--- config.mk ---
export PLATFORM = ihp-sg13g2
export DESIGN_NAME = fp_normalizer
export DESIGN_NICKNAME = d
export VERILOG_FILES = /design/src/rtl/fp_normalizer.sv
export SDC_FILE = /design/constraint.sdc
export NUM_CORES = 1
export LEC_CHECK = 0
export BUFFER_PORTS_ARGS = -buffer_cell sg13g2_buf_2
export CAP_MARGIN = 20
export CELL_PAD_IN_SITES_DETAIL_PLACEMENT = 1
export CELL_PAD_IN_SITES_GLOBAL_PLACEMENT = 2
export CORE_ASPECT_RATIO = 2
export CORE_UTILIZATION = 31
export DETAILED_ROUTE_END_ITERATION = 8
export PLACE_DENSITY_LB_ADDON = 0.15
export SYNTH_ARGS = -nofsm -noshare
export SYNTH_HDL_FRONTEND = slang
export SYNTH_SLANG_ARGS = --single-unit
--- constraint.sdc ---
create_clock -name clk -period 1.4 [get_ports clk]
set_input_delay 0 -clock clk [delete_from_list [all_inputs] [get_ports clk]]
set_output_delay 0 -clock clk [all_outputs]
set_load 0.005 [all_outputs]
--- src/rtl/fp_normalizer.sv ---
// fp_normalizer: post-add normalize and repack stage of the FP adder.
// It takes the signed-magnitude mantissa sum and the shared alignment exponent,
// normalizes the sum, and packs an IEEE-754 style {sign, exponent, fraction} word.
// Truncation only; there is no rounding.
// Optional macro FP_NORM_FAST_EN: when defined, the left-normalize step uses a
// leading-zero count and finishes in one cycle instead of one bit per cycle.
module fp_normalizer #(
  parameter int EXP_W = 8,
  parameter int MAN_W = 23
) (
  input  logic                     clk,
  input  logic                     reset,
  input  logic                     in_valid,
  output logic                     in_ready,
  input  logic                     sign_in,
  input  logic [EXP_W-1:0]         exponent_in,
  input  logic [MAN_W+1:0]         mantissa_in,
  output logic                     out_valid,
  input  logic                     out_ready,
  output logic [EXP_W+MAN_W:0]     result,
  output logic                     overflow,
  output logic                     underflow
);

  typedef enum logic [1:0] {IDLE, EVAL, SHIFT, DONE} state_t;

  localparam logic [EXP_W-1:0] EXP_MAX   = '1;
  localparam logic [EXP_W-1:0] EXP_ZERO  = '0;
  localparam logic [MAN_W-1:0] FRAC_ZERO = '0;

  state_t                 state_q;
  logic                   in_ready_q;
  logic                   out_valid_q;
  logic [EXP_W+MAN_W:0]   result_q;
  logic                   ovf_q;
  logic                   unf_q;
  logic                   sign_q;
  logic [EXP_W-1:0]       exp_q;
  logic [MAN_W+1:0]       mant_q;

  logic [EXP_W-1:0]       expInc_d;
  logic [EXP_W-1:0]       expDec_d;

  // Exponent neighbours used by the carry and shift paths; wrap-around is
  // prevented by the all-ones and zero checks that guard their use.
  always_comb begin
    expInc_d = exp_q + EXP_W'(1);
    expDec_d = exp_q - EXP_W'(1);
  end

`ifdef FP_NORM_FAST_EN
  localparam int LZW = $clog2(MAN_W + 2);
  localparam int CW  = (EXP_W > LZW) ? EXP_W : LZW;

  // Count leading zeros from the hidden-bit position downwards.
  function automatic logic [CW-1:0] countLz(input logic [MAN_W:0] m);
    logic [CW-1:0] n;
    logic          found;
    n     = '0;
    found = 1'b0;
    for (int i = MAN_W; i >= 0; i--) begin
      if (!found) begin
        if (m[i]) found = 1'b1;
        else      n     = n + CW'(1);
      end
    end
    return n;
  endfunction

  logic [CW-1:0]    lzc_d;
  logic             shiftUnf_d;
  logic [MAN_W+1:0] shiftMant_d;
  logic [EXP_W-1:0] shiftExp_d;

  // One-shot normalization: if the exponent cannot absorb the whole shift,
  // the one-bit-per-cycle walk would hit exp==0 first, so flush instead.
  always_comb begin
    lzc_d       = countLz(mant_q[MAN_W:0]);
    shiftUnf_d  = (lzc_d >= CW'(exp_q));
    shiftMant_d = mant_q << lzc_d;
    shiftExp_d  = exp_q - EXP_W'(lzc_d);
  end
`endif

  // Control FSM with registered handshake, result and flag outputs.
  always_ff @(posedge clk) begin
    if (reset) begin
      state_q     <= IDLE;
      in_ready_q  <= 1'b1;
      out_valid_q <= 1'b0;
      result_q    <= '0;
      ovf_q       <= 1'b0;
      unf_q       <= 1'b0;
      sign_q      <= 1'b0;
      exp_q       <= '0;
      mant_q      <= '0;
    end else begin
      case (state_q)
        IDLE: begin
          if (in_valid && in_ready_q) begin
            sign_q     <= sign_in;
            exp_q      <= exponent_in;
            mant_q     <= mantissa_in;
            in_ready_q <= 1'b0;
            state_q    <= EVAL;
          end
        end

        EVAL: begin
          if (exp_q == EXP_MAX) begin
            result_q <= {sign_q, EXP_MAX, FRAC_ZERO};
            ovf_q    <= 1'b1;
            state_q  <= DONE;
          end else if (mant_q == '0) begin
            result_q <= {sign_q, EXP_ZERO, FRAC_ZERO};
            state_q  <= DONE;
          end else if (mant_q[MAN_W+1]) begin
            if (expInc_d == EXP_MAX) begin
              result_q <= {sign_q, EXP_MAX, FRAC_ZERO};
              ovf_q    <= 1'b1;
            end else begin
              result_q <= {sign_q, expInc_d, mant_q[MAN_W:1]};
            end
            state_q <= DONE;
          end else if (exp_q == EXP_ZERO) begin
            result_q <= {sign_q, EXP_ZERO, FRAC_ZERO};
            unf_q    <= 1'b1;
            state_q  <= DONE;
          end else if (mant_q[MAN_W]) begin
            result_q <= {sign_q, exp_q, mant_q[MAN_W-1:0]};
            state_q  <= DONE;
          end else begin
            state_q <= SHIFT;
          end
        end

        SHIFT: begin
`ifdef FP_NORM_FAST_EN
          if (shiftUnf_d) begin
            result_q <= {sign_q, EXP_ZERO, FRAC_ZERO};
            unf_q    <= 1'b1;
          end else begin
            result_q <= {sign_q, shiftExp_d, shiftMant_d[MAN_W-1:0]};
          end
          state_q <= DONE;
`else
          if (exp_q == EXP_ZERO) begin
            result_q <= {sign_q, EXP_ZERO, FRAC_ZERO};
            unf_q    <= 1'b1;
            state_q  <= DONE;
          end else if (mant_q[MAN_W]) begin
            result_q <= {sign_q, exp_q, mant_q[MAN_W-1:0]};
            state_q  <= DONE;
          end else begin
            mant_q <= mant_q << 1;
            exp_q  <= expDec_d;
          end
`endif
        end

        DONE: begin
          if (!out_valid_q) begin
            out_valid_q <= 1'b1;
          end else if (out_ready) begin
            out_valid_q <= 1'b0;
            ovf_q       <= 1'b0;
            unf_q       <= 1'b0;
            in_ready_q  <= 1'b1;
            state_q     <= IDLE;
          end
        end

        default: begin
          state_q    <= IDLE;
          in_ready_q <= 1'b1;
        end
      endcase
    end
  end

  assign in_ready  = in_ready_q;
  assign out_valid = out_valid_q;
  assign result    = result_q;
  assign overflow  = ovf_q;
  assign underflow = unf_q;

endmodule

--- ihp-sg13g2_excerpts/config.mk ---
# From ihp-sg13g2/config.mk (excerpt)
# A value set with ?= is a default, which the design's own settings replace.
export DONT_USE_CELLS += \
sg13g2_lgcp_1 \
sg13g2_sighold \
sg13g2_slgcp_1 \
sg13g2_dfrbp_2
export IO_PLACER_V ?= Metal2
export IO_PLACER_H ?= Metal3
export CORE_MARGIN ?= 17.5
export PLACE_DENSITY ?= 0.65
export MIN_ROUTING_LAYER    ?= Metal2
export MAX_ROUTING_LAYER    ?= Metal5
--- ihp-sg13g2_excerpts/tech.lef ---
# From ihp-sg13g2/lef/sg13g2_tech.lef (excerpt)
LAYER Metal1
  TYPE ROUTING ;
  DIRECTION HORIZONTAL ;
  PITCH 0.42 ;
  WIDTH 0.16 ;
END Metal1
LAYER Metal2
  TYPE ROUTING ;
  DIRECTION VERTICAL ;
  PITCH 0.48 ;
  WIDTH 0.20 ;
END Metal2
LAYER Metal3
  TYPE ROUTING ;
  DIRECTION HORIZONTAL ;
  PITCH 0.42 ;
  WIDTH 0.20 ;
END Metal3
LAYER Metal4
  TYPE ROUTING ;
  DIRECTION VERTICAL ;
  PITCH 0.48 ;
  WIDTH 0.20 ;
END Metal4
LAYER Metal5
  TYPE ROUTING ;
  DIRECTION HORIZONTAL ;
  PITCH 0.42 ;
  WIDTH 0.20 ;
END Metal5
# From ihp-sg13g2/lef/sg13g2_stdcell.lef (excerpt)
SITE CoreSite
  CLASS CORE ;
  SIZE 0.48 BY 3.78 ;
END CoreSite
--- ihp-sg13g2_excerpts/setRC.tcl ---
# From ihp-sg13g2/setRC.tcl (excerpt)
# Resistance in kohm and capacitance in pF, per um of wire. Final timing uses extracted values instead.
set_layer_rc -layer Metal2 -resistance 2.53519E-03 -capacitance 1.69121E-04
set_layer_rc -layer Metal3 -resistance 1.54329E-03 -capacitance 1.82832E-04
set_layer_rc -layer Metal4 -resistance 6.31424E-04 -capacitance 1.66454E-04
set_layer_rc -layer Metal5 -resistance 6.84051E-04 -capacitance 8.57431E-05
set_wire_rc -signal -resistance 2.07259E-03 -capacitance 1.73072E-04
set_wire_rc -clock -resistance 2.48603E-03 -capacitance 1.44812E-04
--- ihp-sg13g2_excerpts/cells.lib ---
/* Excerpt of the cell library that the flow read, with its values unchanged. It holds, for a
   selection of cell families, the type with the most instances after synthesis (run 1). Some cells
   of the worst setup path after layout (run 1) are included. Delay tables are given for some arcs
   of that path. Of an arc's conditions, only those that set its delay on the path are kept. Other
   cells, attributes and tables are omitted. */
/* ihp-sg13g2/lib/sg13g2_stdcell_typ_1p20V_25C.lib */
library (sg13g2_stdcell_typ_1p20V_25C) {
  delay_model : table_lookup;
  capacitive_load_unit (1,pf);
  leakage_power_unit : "1pW";
  time_unit : "1ns";
  voltage_unit : "1V";
  nom_temperature : 25;
  nom_voltage : 1.2;
  operating_conditions (sg13g2_stdcell_typ_1p20V_25C) {
    process : 1;
    temperature : 25;
    voltage : 1.2;
  }
  lu_table_template (TIMING_DELAY_7x7ds1) {
    variable_1 : input_net_transition;
    variable_2 : total_output_net_capacitance;
  }
  cell (sg13g2_a21oi_1) {
    area : 9.072;
    cell_leakage_power : 114.477;
    pin (Y) {
      direction : "output";
      function : "!((A1*A2)+B1)";
    }
    pin (A1) {
      direction : "input";
      capacitance : 0.00301392;
      rise_capacitance : 0.00298592;
      fall_capacitance : 0.00304192;
    }
    pin (A2) {
      direction : "input";
      capacitance : 0.00304949;
      rise_capacitance : 0.00309582;
      fall_capacitance : 0.00300316;
    }
    pin (B1) {
      direction : "input";
      capacitance : 0.00287829;
      rise_capacitance : 0.0029488;
      fall_capacitance : 0.00280779;
    }
  }
  cell (sg13g2_a221oi_1) {
    area : 14.5152;
    pin (Y) {
      direction : "output";
      function : "!((A1*A2)+(B1*B2)+C1)";
      timing () {
        related_pin : "B2";
        timing_sense : negative_unate;
        timing_type : combinational;
        when : "(A1 * !A2 * B1 * !C1)";
        cell_fall (TIMING_DELAY_7x7ds1) {
          index_1 ("0.0186, 0.0966, 0.174, 0.3294, 0.6408, 1.263, 2.5074");
          index_2 ("0.001, 0.0234, 0.039, 0.0648, 0.108, 0.18, 0.3");
          values ( \
            "0.0498867, 0.144557, 0.208951, 0.315094, 0.492748, 0.787983, 1.27972", \
            "0.0800068, 0.18212, 0.247017, 0.353326, 0.530963, 0.826473, 1.31815", \
            "0.100425, 0.214726, 0.282057, 0.389489, 0.567224, 0.862767, 1.35506", \
            "0.129374, 0.268733, 0.343758, 0.457696, 0.638548, 0.934714, 1.42675", \
            "0.1694, 0.353987, 0.444873, 0.575019, 0.771857, 1.07811, 1.5724", \
            "0.220905, 0.479876, 0.597688, 0.762222, 0.994104, 1.3355, 1.85523", \
            "0.286116, 0.650508, 0.818112, 1.03769, 1.33628, 1.75066, 2.34459" \
          );
        }
      }
    }
    pin (A1) {
      direction : "input";
      capacitance : 0.00296655;
      rise_capacitance : 0.00294125;
      fall_capacitance : 0.00299185;
    }
    pin (A2) {
      direction : "input";
      capacitance : 0.00300247;
      rise_capacitance : 0.00305076;
      fall_capacitance : 0.00295419;
    }
    pin (B1) {
      direction : "input";
      capacitance : 0.00292453;
      rise_capacitance : 0.00291621;
      fall_capacitance : 0.00293285;
    }
    pin (B2) {
      direction : "input";
      capacitance : 0.00302059;
      rise_capacitance : 0.00308525;
      fall_capacitance : 0.00295594;
    }
    pin (C1) {
      direction : "input";
      capacitance : 0.0028559;
      rise_capacitance : 0.00293337;
      fall_capacitance : 0.00277843;
    }
  }
  cell (sg13g2_and4_1) {
    area : 14.5152;
    pin (X) {
      direction : "output";
      function : "(A*B*C*D)";
      timing () {
        related_pin : "B";
        timing_sense : positive_unate;
        timing_type : combinational;
        cell_rise (TIMING_DELAY_7x7ds1) {
          index_1 ("0.0186, 0.0966, 0.174, 0.3294, 0.6408, 1.263, 2.5074");
          index_2 ("0.001, 0.0234, 0.039, 0.0648, 0.108, 0.18, 0.3");
          values ( \
            "0.127583, 0.210797, 0.255763, 0.328406, 0.44857, 0.647727, 0.979931", \
            "0.157046, 0.240545, 0.285983, 0.35858, 0.478557, 0.678141, 1.0117", \
            "0.18056, 0.26552, 0.311143, 0.383898, 0.504006, 0.703886, 1.036", \
            "0.217087, 0.304998, 0.350972, 0.42413, 0.544678, 0.744496, 1.07682", \
            "0.270831, 0.3647, 0.411112, 0.48413, 0.604255, 0.804193, 1.13718", \
            "0.345623, 0.453648, 0.501508, 0.574126, 0.69408, 0.894551, 1.22651", \
            "0.453219, 0.583462, 0.636456, 0.712449, 0.833553, 1.03429, 1.36555" \
          );
        }
      }
    }
    pin (A) {
      direction : "input";
      capacitance : 0.00236977;
      rise_capacitance : 0.0023564;
      fall_capacitance : 0.00238314;
    }
    pin (B) {
      direction : "input";
      capacitance : 0.00249579;
      rise_capacitance : 0.00253026;
      fall_capacitance : 0.00246131;
    }
    pin (C) {
      direction : "input";
      capacitance : 0.00249119;
      rise_capacitance : 0.00253497;
      fall_capacitance : 0.00244741;
    }
    pin (D) {
      direction : "input";
      capacitance : 0.00249915;
      rise_capacitance : 0.00255237;
      fall_capacitance : 0.00244592;
    }
  }
  cell (sg13g2_dfrbpq_1) {
    area : 48.9888;
    cell_leakage_power : 510.516;
    pin (Q) {
      direction : "output";
      function : "IQ";
      timing () {
        related_pin : "CLK";
        timing_sense : non_unate;
        timing_type : rising_edge;
        cell_rise (TIMING_DELAY_7x7ds1) {
          index_1 ("0.0186, 0.0966, 0.174, 0.3294, 0.6408, 1.263, 2.5074");
          index_2 ("0.001, 0.0234, 0.039, 0.0648, 0.108, 0.18, 0.3");
          values ( \
            "0.156312, 0.221556, 0.264872, 0.336742, 0.456284, 0.655461, 0.98727", \
            "0.193883, 0.259702, 0.303134, 0.374646, 0.494267, 0.693571, 1.02603", \
            "0.219552, 0.28525, 0.328671, 0.400172, 0.519756, 0.718981, 1.05283", \
            "0.258003, 0.323679, 0.367198, 0.438686, 0.558207, 0.75734, 1.0894", \
            "0.313349, 0.378983, 0.422406, 0.494019, 0.613563, 0.812697, 1.14462", \
            "0.389671, 0.455303, 0.498808, 0.570266, 0.689911, 0.889149, 1.22102", \
            "0.492522, 0.55849, 0.601935, 0.673454, 0.793027, 0.992345, 1.32417" \
          );
        }
      }
    }
    pin (CLK) {
      direction : "input";
      capacitance : 0.00276968;
      rise_capacitance : 0.00296935;
      fall_capacitance : 0.00253673;
    }
    pin (D) {
      direction : "input";
      capacitance : 0.00141962;
      rise_capacitance : 0.00140953;
      fall_capacitance : 0.00142972;
    }
    pin (RESET_B) {
      direction : "input";
      capacitance : 0.00508666;
      rise_capacitance : 0.00509659;
      fall_capacitance : 0.00507838;
    }
    ff (IQ,IQN) {
      clear : "RESET_B'";
      clocked_on : "CLK";
      next_state : "D";
    }
  }
  cell (sg13g2_inv_1) {
    area : 5.4432;
    cell_leakage_power : 63.0032;
    pin (Y) {
      direction : "output";
      function : "!(A)";
    }
    pin (A) {
      direction : "input";
      capacitance : 0.00286745;
      rise_capacitance : 0.0029192;
      fall_capacitance : 0.00281571;
    }
  }
  cell (sg13g2_o21ai_1) {
    area : 9.072;
    cell_leakage_power : 126.64;
    pin (Y) {
      direction : "output";
      function : "!((A1+A2)*B1)";
    }
    pin (A1) {
      direction : "input";
      capacitance : 0.00337155;
      rise_capacitance : 0.00346418;
      fall_capacitance : 0.00327892;
    }
    pin (A2) {
      direction : "input";
      capacitance : 0.0033406;
      rise_capacitance : 0.00352754;
      fall_capacitance : 0.00315366;
    }
    pin (B1) {
      direction : "input";
      capacitance : 0.00320963;
      rise_capacitance : 0.00329962;
      fall_capacitance : 0.00311964;
    }
  }
}
Use of the excerpt's cells after synthesis (run 1) --
Instances and area:
- dfrbpq_1 | number 72, total area 3527.2 sq um
- inv_1 | number 55, total area 299.4 sq um
- o21ai_1 | number 54, total area 489.9 sq um
- a21oi_1 | number 53, total area 480.8 sq um
- a221oi_1 | number 52, total area 754.8 sq um
- and4_1 | number 4, total area 58.1 sq um
- types not in the excerpt (30) | number 320, total area 3454.3 sq um
- total | number 610, total area 9064.4 sq um

Cell delays on the worst setup path of the routed design (run 1) --
Loads are pin plus wire capacitance. Wire resistance can move a delay away from a plain table lookup.
Start of the path: path kind reg-to-reg, clock arrival at the launching flip-flop 0.2987 ns
Arcs:
- dfrbpq_1 | arc CLK to Q, edge in and out rise to rise, wire delay to the input 0.0000 ns, input transition 0.0288 ns, load 0.0269 pF, arc delay 0.2362 ns
- and4_1 | arc B to X, edge in and out rise to rise, wire delay to the input 0.0003 ns, input transition 0.1150 ns, load 0.0078 pF, arc delay 0.1882 ns
- and4_1 | arc D to X, edge in and out rise to rise, wire delay to the input 0.0001 ns, input transition 0.0561 ns, load 0.0169 pF, arc delay 0.2119 ns
- nor3_2 | arc A to Y, edge in and out rise to fall, wire delay to the input 0.0004 ns, input transition 0.0916 ns, load 0.0093 pF, arc delay 0.0675 ns
- buf_8 | arc A to X, edge in and out fall to fall, wire delay to the input 0.0001 ns, input transition 0.0429 ns, load 0.0384 pF, arc delay 0.0874 ns
- buf_4 | arc A to X, edge in and out fall to fall, wire delay to the input 0.0008 ns, input transition 0.0297 ns, load 0.0458 pF, arc delay 0.0984 ns
- a221oi_1 | arc A2 to Y, edge in and out fall to rise, wire delay to the input 0.0006 ns, input transition 0.0487 ns, load 0.0080 pF, arc delay 0.1930 ns
- a221oi_1 | arc B2 to Y, edge in and out rise to fall, wire delay to the input 0.0001 ns, input transition 0.1638 ns, load 0.0054 pF, arc delay 0.1197 ns
At the end point: arrival time 1.5033 ns, required time 1.5619 ns, slack 0.0586 ns

==> impl_metrics.xml, run 1 <==
<?xml version="1.0" encoding="UTF-8"?>
<metrics>
  <group name="setup_path">
    <metric name="slowest_delay" unit="ns">0.24</metric>
    <metric name="cp.arrival" unit="ns">1.50</metric>
    <metric name="required" unit="ns">1.56</metric>
    <metric name="setup.worst_path.start_class" unit="">flop</metric>
    <metric name="worstSetupEndpointType" unit="">flop</metric>
    <metric name="slowest_stage" unit="">sg13g2_dfrbpq_1</metric>
    <metric name="crit_type" unit="">flop to flop</metric>
    <metric name="path_delay_family" unit="">simple AND/OR/NAND/NOR gates</metric>
    <metric name="timing.critical_path.fanout_max" unit="">8</metric>
    <metric name="path_buf_inv" unit="">2</metric>
    <metric name="cp_cell_sequence" unit="">and4_1 &gt; and4_1 &gt; nor3_2 &gt; buf_8 &gt; buf_4 &gt; a221oi_1 &gt; a221oi_1</metric>
  </group>
  <group name="synthesis">
    <metric name="synthDistinctLibCells" unit="">36</metric>
    <metric name="most_used_dff_post_synth" unit="">sg13g2_dfrbpq_1</metric>
    <metric name="mappedNetlistArea" unit="mm^2">0.00906</metric>
    <metric name="yosysWarnings" unit="">1</metric>
    <metric name="synthesis.instances" unit="">610</metric>
    <metric name="synth-seq-cells" unit="">72</metric>
    <metric name="synth-seq-area-share" unit="%">38.9</metric>
    <metric name="synthesis.area_per_instance" unit="um^2">14.9</metric>
  </group>
  <group name="clock_tree">
    <metric name="clk_transition_reported_paths" unit="ns">0.03</metric>
    <metric name="clock_sinks" unit="">72</metric>
    <metric name="cts_tree" unit="">built</metric>
    <metric name="cts_made_buffers" unit="">17</metric>
    <metric name="clk_path_buf_depth" unit="">2</metric>
    <metric name="cts.root.buffer_cell" unit="">sg13g2_buf_8</metric>
    <metric name="clkLatencyLatePin" unit="ns">0.30</metric>
    <metric name="number_of_h_tree_levels" unit="">4</metric>
  </group>
  <group name="die">
    <metric name="io-pin-count" unit="">74</metric>
    <metric name="std_cell_rows" unit="">63</metric>
    <metric name="die_ar" unit="mm^2">0.0432</metric>
    <metric name="initial_utilization" unit="%">31.6</metric>
    <metric name="core_area" unit="mm^2">0.0287</metric>
    <metric name="die_h" unit="um">277</metric>
    <metric name="taps" unit="">0</metric>
    <metric name="chipWidth" unit="um">156</metric>
  </group>
  <group name="placed_design">
    <metric name="detailedPlacementHpwl" unit="um">20900</metric>
    <metric name="globalplace.congestion" unit="">0.474</metric>
    <metric name="place.port_buffers" unit="">73</metric>
  </group>
  <group name="global_route">
    <metric name="global_route_usage_over_all_layers" unit="%">8.22</metric>
    <metric name="grt_overflow_total" unit="">0</metric>
    <metric name="grt_max_degree" unit="">17</metric>
    <metric name="first_pass_grt_wire_length" unit="um">39600</metric>
    <metric name="antenna_violations_before_repair" unit="">0</metric>
    <metric name="first_global_vias" unit="">5515</metric>
  </group>
  <group name="timing">
    <metric name="finalCriticalPeriod" unit="ns">1.34</metric>
    <metric name="fanout_violations" unit="">1</metric>
    <metric name="holdWs" unit="ns">0.0152</metric>
    <metric name="rsz0062_at_grt" unit="">true</metric>
    <metric name="setup_violations" unit="">0</metric>
    <metric name="slew_limit_headroom" unit="%">90.1</metric>
    <metric name="finalClockSkew" unit="ns">0.00653</metric>
    <metric name="worst-slew-pin-transition" unit="ns">0.248</metric>
    <metric name="fin_crit_sh" unit="%">95.8</metric>
    <metric name="fmax" unit="MHz">745</metric>
    <metric name="hold_viol" unit="">0</metric>
    <metric name="finalMaxSlewViolations" unit="">0</metric>
  </group>
  <group name="min_path">
    <metric name="min_path_type" unit="">input port to flop</metric>
  </group>
  <group name="finish">
    <metric name="layout.cells.most_common_list" unit="">sg13g2_buf_2 (105), sg13g2_buf_1 (102), sg13g2_tiehi (72)</metric>
    <metric name="layout_area_overhead" unit="%">35.2</metric>
    <metric name="final_net_count" unit="">935</metric>
    <metric name="final_layout_size_suffix_gt1_share" unit="%">20.6</metric>
    <metric name="antenna-diode-count" unit="">0</metric>
    <metric name="mostFrequentLayoutCell" unit="">sg13g2_buf_2</metric>
  </group>
  <group name="detailed_routing">
    <metric name="first_iter_violations" unit="">336</metric>
    <metric name="drt_pass1_iterations" unit="">5</metric>
    <metric name="total_wire_length_after_detailed_routing" unit="um">26300</metric>
    <metric name="via_density_per_instance" unit="">6.01</metric>
    <metric name="vias" unit="">5431</metric>
    <metric name="route.antenna.remaining_nets" unit="">0</metric>
    <metric name="drcViolationCount" unit="">0</metric>
    <metric name="routedWlPerCell" unit="um">29.1</metric>
  </group>
  <group name="pwr">
    <metric name="fin_total_pwr" unit="mW">12.2</metric>
    <metric name="power_leakage" unit="nW">1010</metric>
    <metric name="irDropWorstVdd" unit="mV">17.2</metric>
    <metric name="power.net_switching" unit="mW">4.20</metric>
    <metric name="power.clock.fraction" unit="%">20.6</metric>
    <metric name="share_seq_of_total_power" unit="%">33.8</metric>
    <metric name="p_comb_share" unit="%">45.5</metric>
    <metric name="power_density" unit="mW/mm^2">995</metric>
    <metric name="switching_share" unit="%">34.4</metric>
    <metric name="cell_internal_power" unit="mW">8.00</metric>
  </group>
  <group name="flow_run">
    <metric name="max-cap-violations" unit="">0</metric>
  </group>
  <group name="outcome">
    <metric name="outcome" unit="">finished, violations left</metric>
    <metric name="failed_checks" unit="">max-fanout violations</metric>
  </group>
</metrics>
final cells by class:
class | instances | area, um^2
Sequential cell | 72 | 3530
Fill cell | 2102 | 16400
Multi-Input combinational cell | 416 | 4450
Timing Repair Buffer | 263 | 2660
Clock inverter | 8 | 43.5
Tie cell | 72 | 523
Inverter | 55 | 299
Clock buffer | 17 | 749
per-layer routing:
layer	global-route usage (%)	wire length, um	vias to the layer above
Metal1	-	-	2741
Metal2	23.5	15600	2534
Metal3	10.7	9580	156
Metal4	0.0514	1130	0
Metal5	0	0	-
worst reg2reg max path, delay by kind of cell, from the launching register on:
kind	cells	stage delay, ns
flip-flops	1	0.24
AND/OR/NAND/NOR	3	0.47
buffers and inverters	2	0.19
AO/OA/AOI/OAI	2	0.31
repair_timing:
action / CTS / global route
pin swaps: 3 / 13
setup buffers: 3 / 15
endpoints found under the hold margin: 30 / 0
resized for setup: 5 / 25
hold buffers: 30 / 0
endpoints found under the setup margin: 33 / 54
sequential cells by signal (all words and copies together) (netlist names):
register   count
sign_q         1
out_valid      1
state_q        2
mant_q        25
exp_q          8
result        32
overflow       1
underflow      1
in_ready       1
per-stage QoR:
step | setup TNS, ns | setup slack, ns | util [%] | area (um^2) | instances
detailed placement | -0.683 | -0.0736 | 37.3 | 10700 | 830
floorplan | 0 | 0.234 | - | 9580 | 681
finish | 0 | 0.0585 | 42.7 | 12300 | 903
global route | -0.00229 | -0.00156 | 42.7 | 12300 | 903
global placement | -0.542 | -0.0995 | 37.3 | 10700 | 830
CTS | 0 | 0.00441 | 41.9 | 12000 | 888
synthesized netlist by cell type, types with 10 or more instances:
| cell type | number | area [um^2] |
|---|---|---|
| sg13g2_buf_4 | 14 | 203 |
| sg13g2_mux2_1 | 29 | 526 |
| sg13g2_nor3_1 | 30 | 272 |
| sg13g2_dfrbpq_1 | 72 | 3530 |
| sg13g2_inv_1 | 55 | 299 |
| sg13g2_nand2_1 | 35 | 254 |
| sg13g2_nor2_2 | 22 | 240 |
| sg13g2_buf_1 | 26 | 189 |
| sg13g2_nand3_1 | 30 | 272 |
| sg13g2_nor2_1 | 23 | 167 |
| sg13g2_a21oi_1 | 53 | 481 |
| sg13g2_nor4_1 | 10 | 109 |
| sg13g2_and2_1 | 24 | 218 |
| sg13g2_o21ai_1 | 54 | 490 |
| sg13g2_a221oi_1 | 52 | 755 |
| sg13g2_buf_2 | 16 | 145 |
power groups by stage:
stage                     clock network [mW]  logic, mW  registers, mW
after floorplan                            0       3.38           4.03
after global placement                     0       5.06           4.14
after detailed placement                   0       5.18           4.15
after CTS                               2.57       5.33           4.13
after global routing                    2.66       6.09           4.20
final                                   2.52       5.55           4.13
path summary, 6_finish.rpt:
kind / to / slack [ns] / depth (start not counted) / start
min: mant_q[15] / 0.02 / 4 / mantissa_in[15]
min reg2reg: sign_q / 0.30 / 2 / sign_q
max reg2reg: result[17] / 0.06 / 7 / exp_q[4]
max: result[17] / 0.06 / 7 / exp_q[4]
cell families (layout without fill, tap and decap cells):
kind of cell           after synthesis  in the layout  share of synthesized area [%]
buffers and inverters              121            343                           12.3
AND/OR/NAND/NOR                    216            216                           22.3
multiplexers                        29             29                           5.80
XOR/XNOR                             1              1                          0.160
flip-flops                          72             72                           38.9
other                                1             72                         0.0801
AO/OA/AOI/OAI                      170            170                           20.4
Note: power is estimated with default switching activity, not from simulation.
==> run 2, diff against run 1 <==
--- a/config.mk
+++ b/config.mk
@@ -10,7 +10,7 @@
 export CELL_PAD_IN_SITES_DETAIL_PLACEMENT = 1
 export CELL_PAD_IN_SITES_GLOBAL_PLACEMENT = 2
 export CORE_ASPECT_RATIO = 2
-export CORE_UTILIZATION = 31
+export CORE_UTILIZATION = 33
 export DETAILED_ROUTE_END_ITERATION = 8
 export PLACE_DENSITY_LB_ADDON = 0.15
 export SYNTH_ARGS = -nofsm -noshare
==> impl_metrics.xml, run 2 (synthesized netlist as in run 1, its figures left out) <==
<?xml version="1.0" encoding="UTF-8"?>
<metrics>
  <group name="outcome">
    <metric name="outcome" unit="">finished, violations left</metric>
    <metric name="failed_checks" unit="">max-fanout violations</metric>
  </group>
  <group name="setup_path">
    <metric name="regToRegStartpoint" unit="">exp_q[4]</metric>
    <metric name="crit_end" unit="">result[4]</metric>
    <metric name="setup.worst_path.start_class" unit="">flop</metric>
    <metric name="timing.rr.end" unit="">result[4]</metric>
    <metric name="required" unit="ns">1.56</metric>
    <metric name="reg2reg_setup_slack" unit="ns">0.06</metric>
    <metric name="ff2ff_path_depth" unit="">7</metric>
    <metric name="worstSetupStartpoint" unit="">exp_q[4]</metric>
    <metric name="timing.critical_path.fanout_max" unit="">8</metric>
    <metric name="worstSetupEndpointType" unit="">flop</metric>
    <metric name="crit_type" unit="">flop to flop</metric>
    <metric name="cp.arrival" unit="ns">1.50</metric>
  </group>
  <group name="placed_design">
    <metric name="detailedPlacementHpwl" unit="um">20200</metric>
    <metric name="place.port_buffers" unit="">73</metric>
    <metric name="globalplace.congestion" unit="">0.498</metric>
    <metric name="placement.cell_area" unit="mm^2">0.0106</metric>
  </group>
  <group name="pwr">
    <metric name="power_leakage" unit="nW">903</metric>
    <metric name="share_seq_of_total_power" unit="%">34.5</metric>
    <metric name="fin_total_pwr" unit="mW">12.0</metric>
    <metric name="irDropWorstVdd" unit="mV">11.6</metric>
    <metric name="cell_internal_power" unit="mW">7.82</metric>
    <metric name="p_comb_share" unit="%">44.5</metric>
    <metric name="switching_share" unit="%">34.6</metric>
    <metric name="power.net_switching" unit="mW">4.13</metric>
    <metric name="power.clock.fraction" unit="%">21.0</metric>
    <metric name="power_density" unit="mW/mm^2">984</metric>
  </group>
  <group name="clock_tree">
    <metric name="clk_path_buf_depth" unit="">2</metric>
    <metric name="cts.root.buffer_cell" unit="">sg13g2_buf_8</metric>
    <metric name="clock_sinks" unit="">72</metric>
    <metric name="number_of_h_tree_levels" unit="">4</metric>
    <metric name="cts_tree" unit="">built</metric>
    <metric name="clk_transition_reported_paths" unit="ns">0.03</metric>
    <metric name="cts_made_buffers" unit="">17</metric>
    <metric name="clkLatencyLatePin" unit="ns">0.30</metric>
  </group>
  <group name="timing">
    <metric name="finalClockSkew" unit="ns">0.00342</metric>
    <metric name="slew_limit_headroom" unit="%">89.5</metric>
    <metric name="holdWs" unit="ns">0.0128</metric>
    <metric name="fanout_violations" unit="">1</metric>
    <metric name="worst-slew-pin-transition" unit="ns">0.263</metric>
    <metric name="fmax" unit="MHz">744</metric>
    <metric name="finalMaxSlewViolations" unit="">0</metric>
    <metric name="hold_viol" unit="">0</metric>
    <metric name="rsz0062_at_grt" unit="">true</metric>
    <metric name="setup_violations" unit="">0</metric>
    <metric name="finalCriticalPeriod" unit="ns">1.34</metric>
    <metric name="fin_crit_sh" unit="%">96.0</metric>
  </group>
  <group name="detailed_routing">
    <metric name="vias" unit="">5422</metric>
    <metric name="drcViolationCount" unit="">0</metric>
    <metric name="route.antenna.remaining_nets" unit="">0</metric>
    <metric name="total_wire_length_after_detailed_routing" unit="um">25300</metric>
    <metric name="drt_pass1_iterations" unit="">5</metric>
    <metric name="first_iter_violations" unit="">352</metric>
    <metric name="routedWlPerCell" unit="um">28.1</metric>
    <metric name="via_density_per_instance" unit="">6.02</metric>
  </group>
  <group name="die">
    <metric name="die_h" unit="um">269</metric>
    <metric name="chipWidth" unit="um">152</metric>
    <metric name="core_area" unit="mm^2">0.0269</metric>
    <metric name="io-pin-count" unit="">74</metric>
    <metric name="taps" unit="">0</metric>
    <metric name="std_cell_rows" unit="">61</metric>
    <metric name="initial_utilization" unit="%">33.7</metric>
    <metric name="die_ar" unit="mm^2">0.0410</metric>
  </group>
  <group name="global_route">
    <metric name="first_pass_grt_wire_length" unit="um">38600</metric>
    <metric name="grt_overflow_total" unit="">0</metric>
    <metric name="grt_max_degree" unit="">17</metric>
    <metric name="first_global_vias" unit="">5497</metric>
    <metric name="antenna_violations_before_repair" unit="">0</metric>
    <metric name="global_route_usage_over_all_layers" unit="%">8.38</metric>
  </group>
  <group name="finish">
    <metric name="final_net_count" unit="">932</metric>
    <metric name="fin_util" unit="%">45.2</metric>
    <metric name="mostFrequentLayoutCell" unit="">sg13g2_buf_1</metric>
    <metric name="layout.cells.most_common_list" unit="">sg13g2_buf_1 (113), sg13g2_buf_2 (104), sg13g2_tiehi (72)</metric>
    <metric name="antenna-diode-count" unit="">0</metric>
    <metric name="final_layout_size_suffix_gt1_share" unit="%">19.3</metric>
    <metric name="design_area" unit="mm^2">0.0122</metric>
    <metric name="largest_register_ffs" unit="">32</metric>
    <metric name="layout_area_overhead" unit="%">34.1</metric>
  </group>
  <group name="min_path">
    <metric name="min_path_type" unit="">input port to flop</metric>
  </group>
  <group name="flow_run">
    <metric name="max-cap-violations" unit="">0</metric>
  </group>
</metrics>
-- run 2: changes by cell type in the layout (fill, tap and decap cells not counted), moves of 2 or more --
cell,change
sg13g2_buf_1,+11
sg13g2_buf_4,-10
sg13g2_buf_8,-3
sg13g2_nor4_1,-2
sg13g2_nor4_2,+2
-- run 2: worst min path at each step --
stage                  start         end  cells past startpoint
floorplan            sign_in      sign_q                      2
global placement     sign_in      sign_q                      3
detailed placement   sign_in      sign_q                      3
CTS                 in_valid  state_q[0]                      4
global route        in_valid  state_q[0]                      4
finish              in_valid  state_q[0]                      4
-- run 2: final cells by class --
type | count | area [um^2]
clock buffers | 17 | 749
fillers | 1965 | 14700
repair buffers | 260 | 2540
multi-input cells | 416 | 4460
flip-flops and latches | 72 | 3540
tie cells | 72 | 523
inverters | 55 | 299
clock inverters | 8 | 43.5
-- run 2: power groups by stage --
stage / logic (mW) / registers [mW] / clock network [mW]
floorplan: 3.38 / 4.03 / 0
global placement: 4.89 / 4.13 / 0
detailed placement: 5.00 / 4.15 / 0
CTS: 5.12 / 4.13 / 2.55
global route: 5.86 / 4.18 / 2.65
finish: 5.33 / 4.12 / 2.51
-- run 2: what timing repair did --
action                                  4_1_cts  5_1_grt
setup buffers                                 1       15
pin swaps                                     3       16
gates cloned                                  0        0
gates resized for setup                       8       21
endpoints found under the setup margin       24       42
hold buffers                                 29        0
endpoints found under the hold margin        29        0
-- run 2: per-layer routing --
layer	routed length (um)	part of all wire, %	GRT usage (%)
Metal3	9100	36	10.5
Metal4	864	3.4	0
Metal2	15300	61	24.9
Metal5	0	0	0
-- run 2: through the flow --
stage / setup slack [ns] / TNS [ns] / cells
after global placement: -0.0629 / -0.119 / 829
after detailed placement: -0.0749 / -0.385 / 830
after global routing: -0.0136 / -0.0421 / 900
after CTS: 0.00707 / 0 / 885
after floorplan: 0.234 / 0 / 681
final: 0.0567 / 0 / 900
-- run 2: critical path, stage by stage (launching register included) --
cell             delay [ns]
sg13g2_dfrbpq_2        0.23
sg13g2_and4_1          0.20
sg13g2_and4_2          0.23
sg13g2_nor3_2          0.05
sg13g2_buf_2           0.10
sg13g2_buf_8           0.09
sg13g2_a221oi_1        0.16
sg13g2_a221oi_1        0.13
==> run 3, diff against run 2 <==
--- a/config.mk
+++ b/config.mk
@@ -5,13 +5,14 @@
 export SDC_FILE = /design/constraint.sdc
 export NUM_CORES = 1
 export LEC_CHECK = 0
-export BUFFER_PORTS_ARGS = -buffer_cell sg13g2_buf_2
+export BUFFER_PORTS_ARGS = -buffer_cell sg13g2_buf_4
 export CAP_MARGIN = 20
 export CELL_PAD_IN_SITES_DETAIL_PLACEMENT = 1
 export CELL_PAD_IN_SITES_GLOBAL_PLACEMENT = 2
 export CORE_ASPECT_RATIO = 2
 export CORE_UTILIZATION = 33
 export DETAILED_ROUTE_END_ITERATION = 8
+export HOLD_SLACK_MARGIN = 0.03
 export PLACE_DENSITY_LB_ADDON = 0.15
 export SYNTH_ARGS = -nofsm -noshare
 export SYNTH_HDL_FRONTEND = slang
==> constraint.sdc (replaced) <==
create_clock -name clk -period 1.75 [get_ports clk]
set_input_delay 0 -clock clk [delete_from_list [all_inputs] [get_ports clk]]
set_output_delay 0 -clock clk [all_outputs]
set_load 0.005 [all_outputs]
==> impl_metrics.xml, run 3 (synthesized netlist as in run 1, its figures left out) <==
<?xml version="1.0" encoding="UTF-8"?>
<metrics>
  <group name="outcome">
    <metric name="outcome" unit="">finished, violations left</metric>
    <metric name="failed_checks" unit="">max-fanout violations</metric>
  </group>
  <group name="global_route">
    <metric name="globalRoute.busiestLayer" unit="">Metal2</metric>
    <metric name="first_global_vias" unit="">5326</metric>
    <metric name="groute.layer.metal2.usage" unit="%">23.1</metric>
    <metric name="global_route_usage_over_all_layers" unit="%">8.00</metric>
    <metric name="grt_overflow_total" unit="">0</metric>
    <metric name="grt_max_degree" unit="">17</metric>
    <metric name="first_pass_grt_wire_length" unit="um">36800</metric>
    <metric name="metal3_grt_util" unit="%">10.4</metric>
    <metric name="antenna_violations_before_repair" unit="">0</metric>
    <metric name="grt_use_metal4" unit="%">0.122</metric>
  </group>
  <group name="finish">
    <metric name="antenna-diode-count" unit="">0</metric>
    <metric name="fin_util" unit="%">44.3</metric>
    <metric name="layout_area_overhead" unit="%">31.3</metric>
    <metric name="largest_register_ffs" unit="">32</metric>
    <metric name="multi_input_area" unit="mm^2">0.00441</metric>
    <metric name="final_net_count" unit="">871</metric>
    <metric name="design_area" unit="mm^2">0.0119</metric>
    <metric name="n_fill_cell" unit="">1915</metric>
    <metric name="layout.cells.most_common_list" unit="">sg13g2_buf_1 (80), sg13g2_buf_4 (74), sg13g2_dfrbpq_1 (72), sg13g2_tiehi (72), sg13g2_inv_1 (63)</metric>
    <metric name="mostFrequentLayoutCell" unit="">sg13g2_buf_1</metric>
    <metric name="seq_area" unit="mm^2">0.00353</metric>
    <metric name="final_layout_size_suffix_gt1_share" unit="%">15.1</metric>
  </group>
  <group name="detailed_routing">
    <metric name="vias" unit="">5158</metric>
    <metric name="route.antenna.remaining_nets" unit="">0</metric>
    <metric name="drt_pass1_iterations" unit="">6</metric>
    <metric name="first_iter_violations" unit="">409</metric>
    <metric name="routedWlPerCell" unit="um">28.6</metric>
    <metric name="via_density_per_instance" unit="">6.15</metric>
    <metric name="drcViolationCount" unit="">0</metric>
    <metric name="total_wire_length_after_detailed_routing" unit="um">24000</metric>
  </group>
  <group name="setup_path">
    <metric name="cp_cell_sequence" unit="">buf_1 &gt; or4_1 &gt; o21ai_1 &gt; a22oi_1 &gt; buf_8 &gt; buf_2 &gt; o21ai_1 &gt; a221oi_1</metric>
    <metric name="critical_path.most_common_cell" unit="">sg13g2_o21ai_1</metric>
    <metric name="worstSetupEndpointType" unit="">flop</metric>
    <metric name="slowest_delay" unit="ns">0.23</metric>
    <metric name="required" unit="ns">1.89</metric>
    <metric name="cp.arrival" unit="ns">1.73</metric>
    <metric name="reg2reg_setup_slack" unit="ns">0.16</metric>
    <metric name="timing.critical_path.fanout_max" unit="">8</metric>
    <metric name="crit_type" unit="">flop to flop</metric>
    <metric name="slowest_stage" unit="">sg13g2_dfrbpq_1</metric>
    <metric name="setup.worst_path.start_class" unit="">flop</metric>
  </group>
  <group name="timing">
    <metric name="fin_crit_sh" unit="%">90.8</metric>
    <metric name="fmax" unit="MHz">630</metric>
    <metric name="finalClockSkew" unit="ns">0.0335</metric>
    <metric name="fin_setup_tns" unit="ns">0</metric>
    <metric name="fanout_violations" unit="">1</metric>
    <metric name="finalMaxSlewViolations" unit="">0</metric>
    <metric name="slew_limit_headroom" unit="%">86.8</metric>
    <metric name="rsz0062_at_grt" unit="">false</metric>
    <metric name="hold_viol" unit="">0</metric>
    <metric name="worst-slew-pin-transition" unit="ns">0.331</metric>
    <metric name="holdWs" unit="ns">0.242</metric>
    <metric name="finalCriticalPeriod" unit="ns">1.59</metric>
    <metric name="setup_violations" unit="">0</metric>
  </group>
  <group name="clock_tree">
    <metric name="cts.root.buffer_cell" unit="">sg13g2_buf_8</metric>
    <metric name="cts_made_buffers" unit="">17</metric>
    <metric name="number_of_h_tree_levels" unit="">4</metric>
    <metric name="cts_tree" unit="">built</metric>
    <metric name="post-cts-setup-buffer-count" unit="">0</metric>
    <metric name="clkLatencyLatePin" unit="ns">0.31</metric>
    <metric name="clock_sinks" unit="">72</metric>
    <metric name="clk_path_buf_depth" unit="">2</metric>
    <metric name="clk_transition_reported_paths" unit="ns">0.03</metric>
  </group>
  <group name="placed_design">
    <metric name="globalplace.congestion" unit="">0.498</metric>
    <metric name="place.port_buffers" unit="">73</metric>
    <metric name="placement.cell_area" unit="mm^2">0.0105</metric>
    <metric name="detailedPlacementHpwl" unit="um">19200</metric>
  </group>
  <group name="pwr">
    <metric name="irDropWorstVdd" unit="mV">13.4</metric>
    <metric name="fin_total_pwr" unit="mW">9.15</metric>
    <metric name="power_density" unit="mW/mm^2">769</metric>
    <metric name="power_leakage" unit="nW">935</metric>
  </group>
  <group name="die">
    <metric name="std_cell_rows" unit="">61</metric>
    <metric name="initial_utilization" unit="%">33.7</metric>
    <metric name="core_area" unit="mm^2">0.0269</metric>
    <metric name="die_ar" unit="mm^2">0.0410</metric>
    <metric name="die_h" unit="um">269</metric>
    <metric name="taps" unit="">0</metric>
    <metric name="io-pin-count" unit="">74</metric>
    <metric name="chipWidth" unit="um">152</metric>
  </group>
  <group name="flow_run">
    <metric name="max-cap-violations" unit="">0</metric>
  </group>
  <group name="min_path">
    <metric name="min_path_type" unit="">input port to flop</metric>
  </group>
</metrics>
[run 3: area by class of cell]
| class | count | share of cell area [%] |
|---|---|---|
| Clock inverter | 8 | 0.366 |
| Inverter | 55 | 2.52 |
| Sequential cell | 72 | 29.6 |
| Clock buffer | 17 | 6.30 |
| Multi-Input combinational cell | 416 | 37.1 |
| Tie cell | 72 | 4.39 |
| Timing Repair Buffer | 199 | 19.7 |
[run 3: routing by layer]
metal / vias up / wire, um
Metal5: - / 14
Metal4: 2 / 662
Metal3: 96 / 9040
Metal2: 2450 / 14200
Metal1: 2610 / -
[run 3: where the power goes]
group | internal (mW) | switching, mW
clock | 1.38 | 0.612
sequential | 3.02 | 0.355
combinational | 1.61 | 2.18
[run 3: stage by stage]
step | setup WS, ns | std cells
floorplan | 0.584 | 681
detailed placement | 0.159 | 777
global placement | 0.171 | 777
CTS | 0.143 | 838
global route | 0.00947 | 839
finish | 0.162 | 839
[run 3: path summary, 6_finish.rpt]
| path | to | depth (start not counted) | startpoint |
|---|---|---|---|
| setup / recovery | exp_q[2] | 8 | exp_q[5] |
| hold / removal | sign_q | 4 | sign_in |
| setup reg to reg | exp_q[2] | 8 | exp_q[5] |
| hold reg to reg | overflow | 2 | overflow |
[run 3: repair_timing]
item / 4_1_cts / 5_1_grt
endpoints found under the setup margin: 0 / 1
endpoints found under the hold margin: 38 / 1
gates resized for setup: 0 / 0
hold buffers: 36 / 1
[run 3: critical path, delay by kind of cell (launching register included)]
kind                   cells  cell delay (ns)
AOI/OAI and AO/OA          4             0.54
buffers and inverters      3             0.48
DFF                        1             0.23
and+or+nand+nor            1             0.18
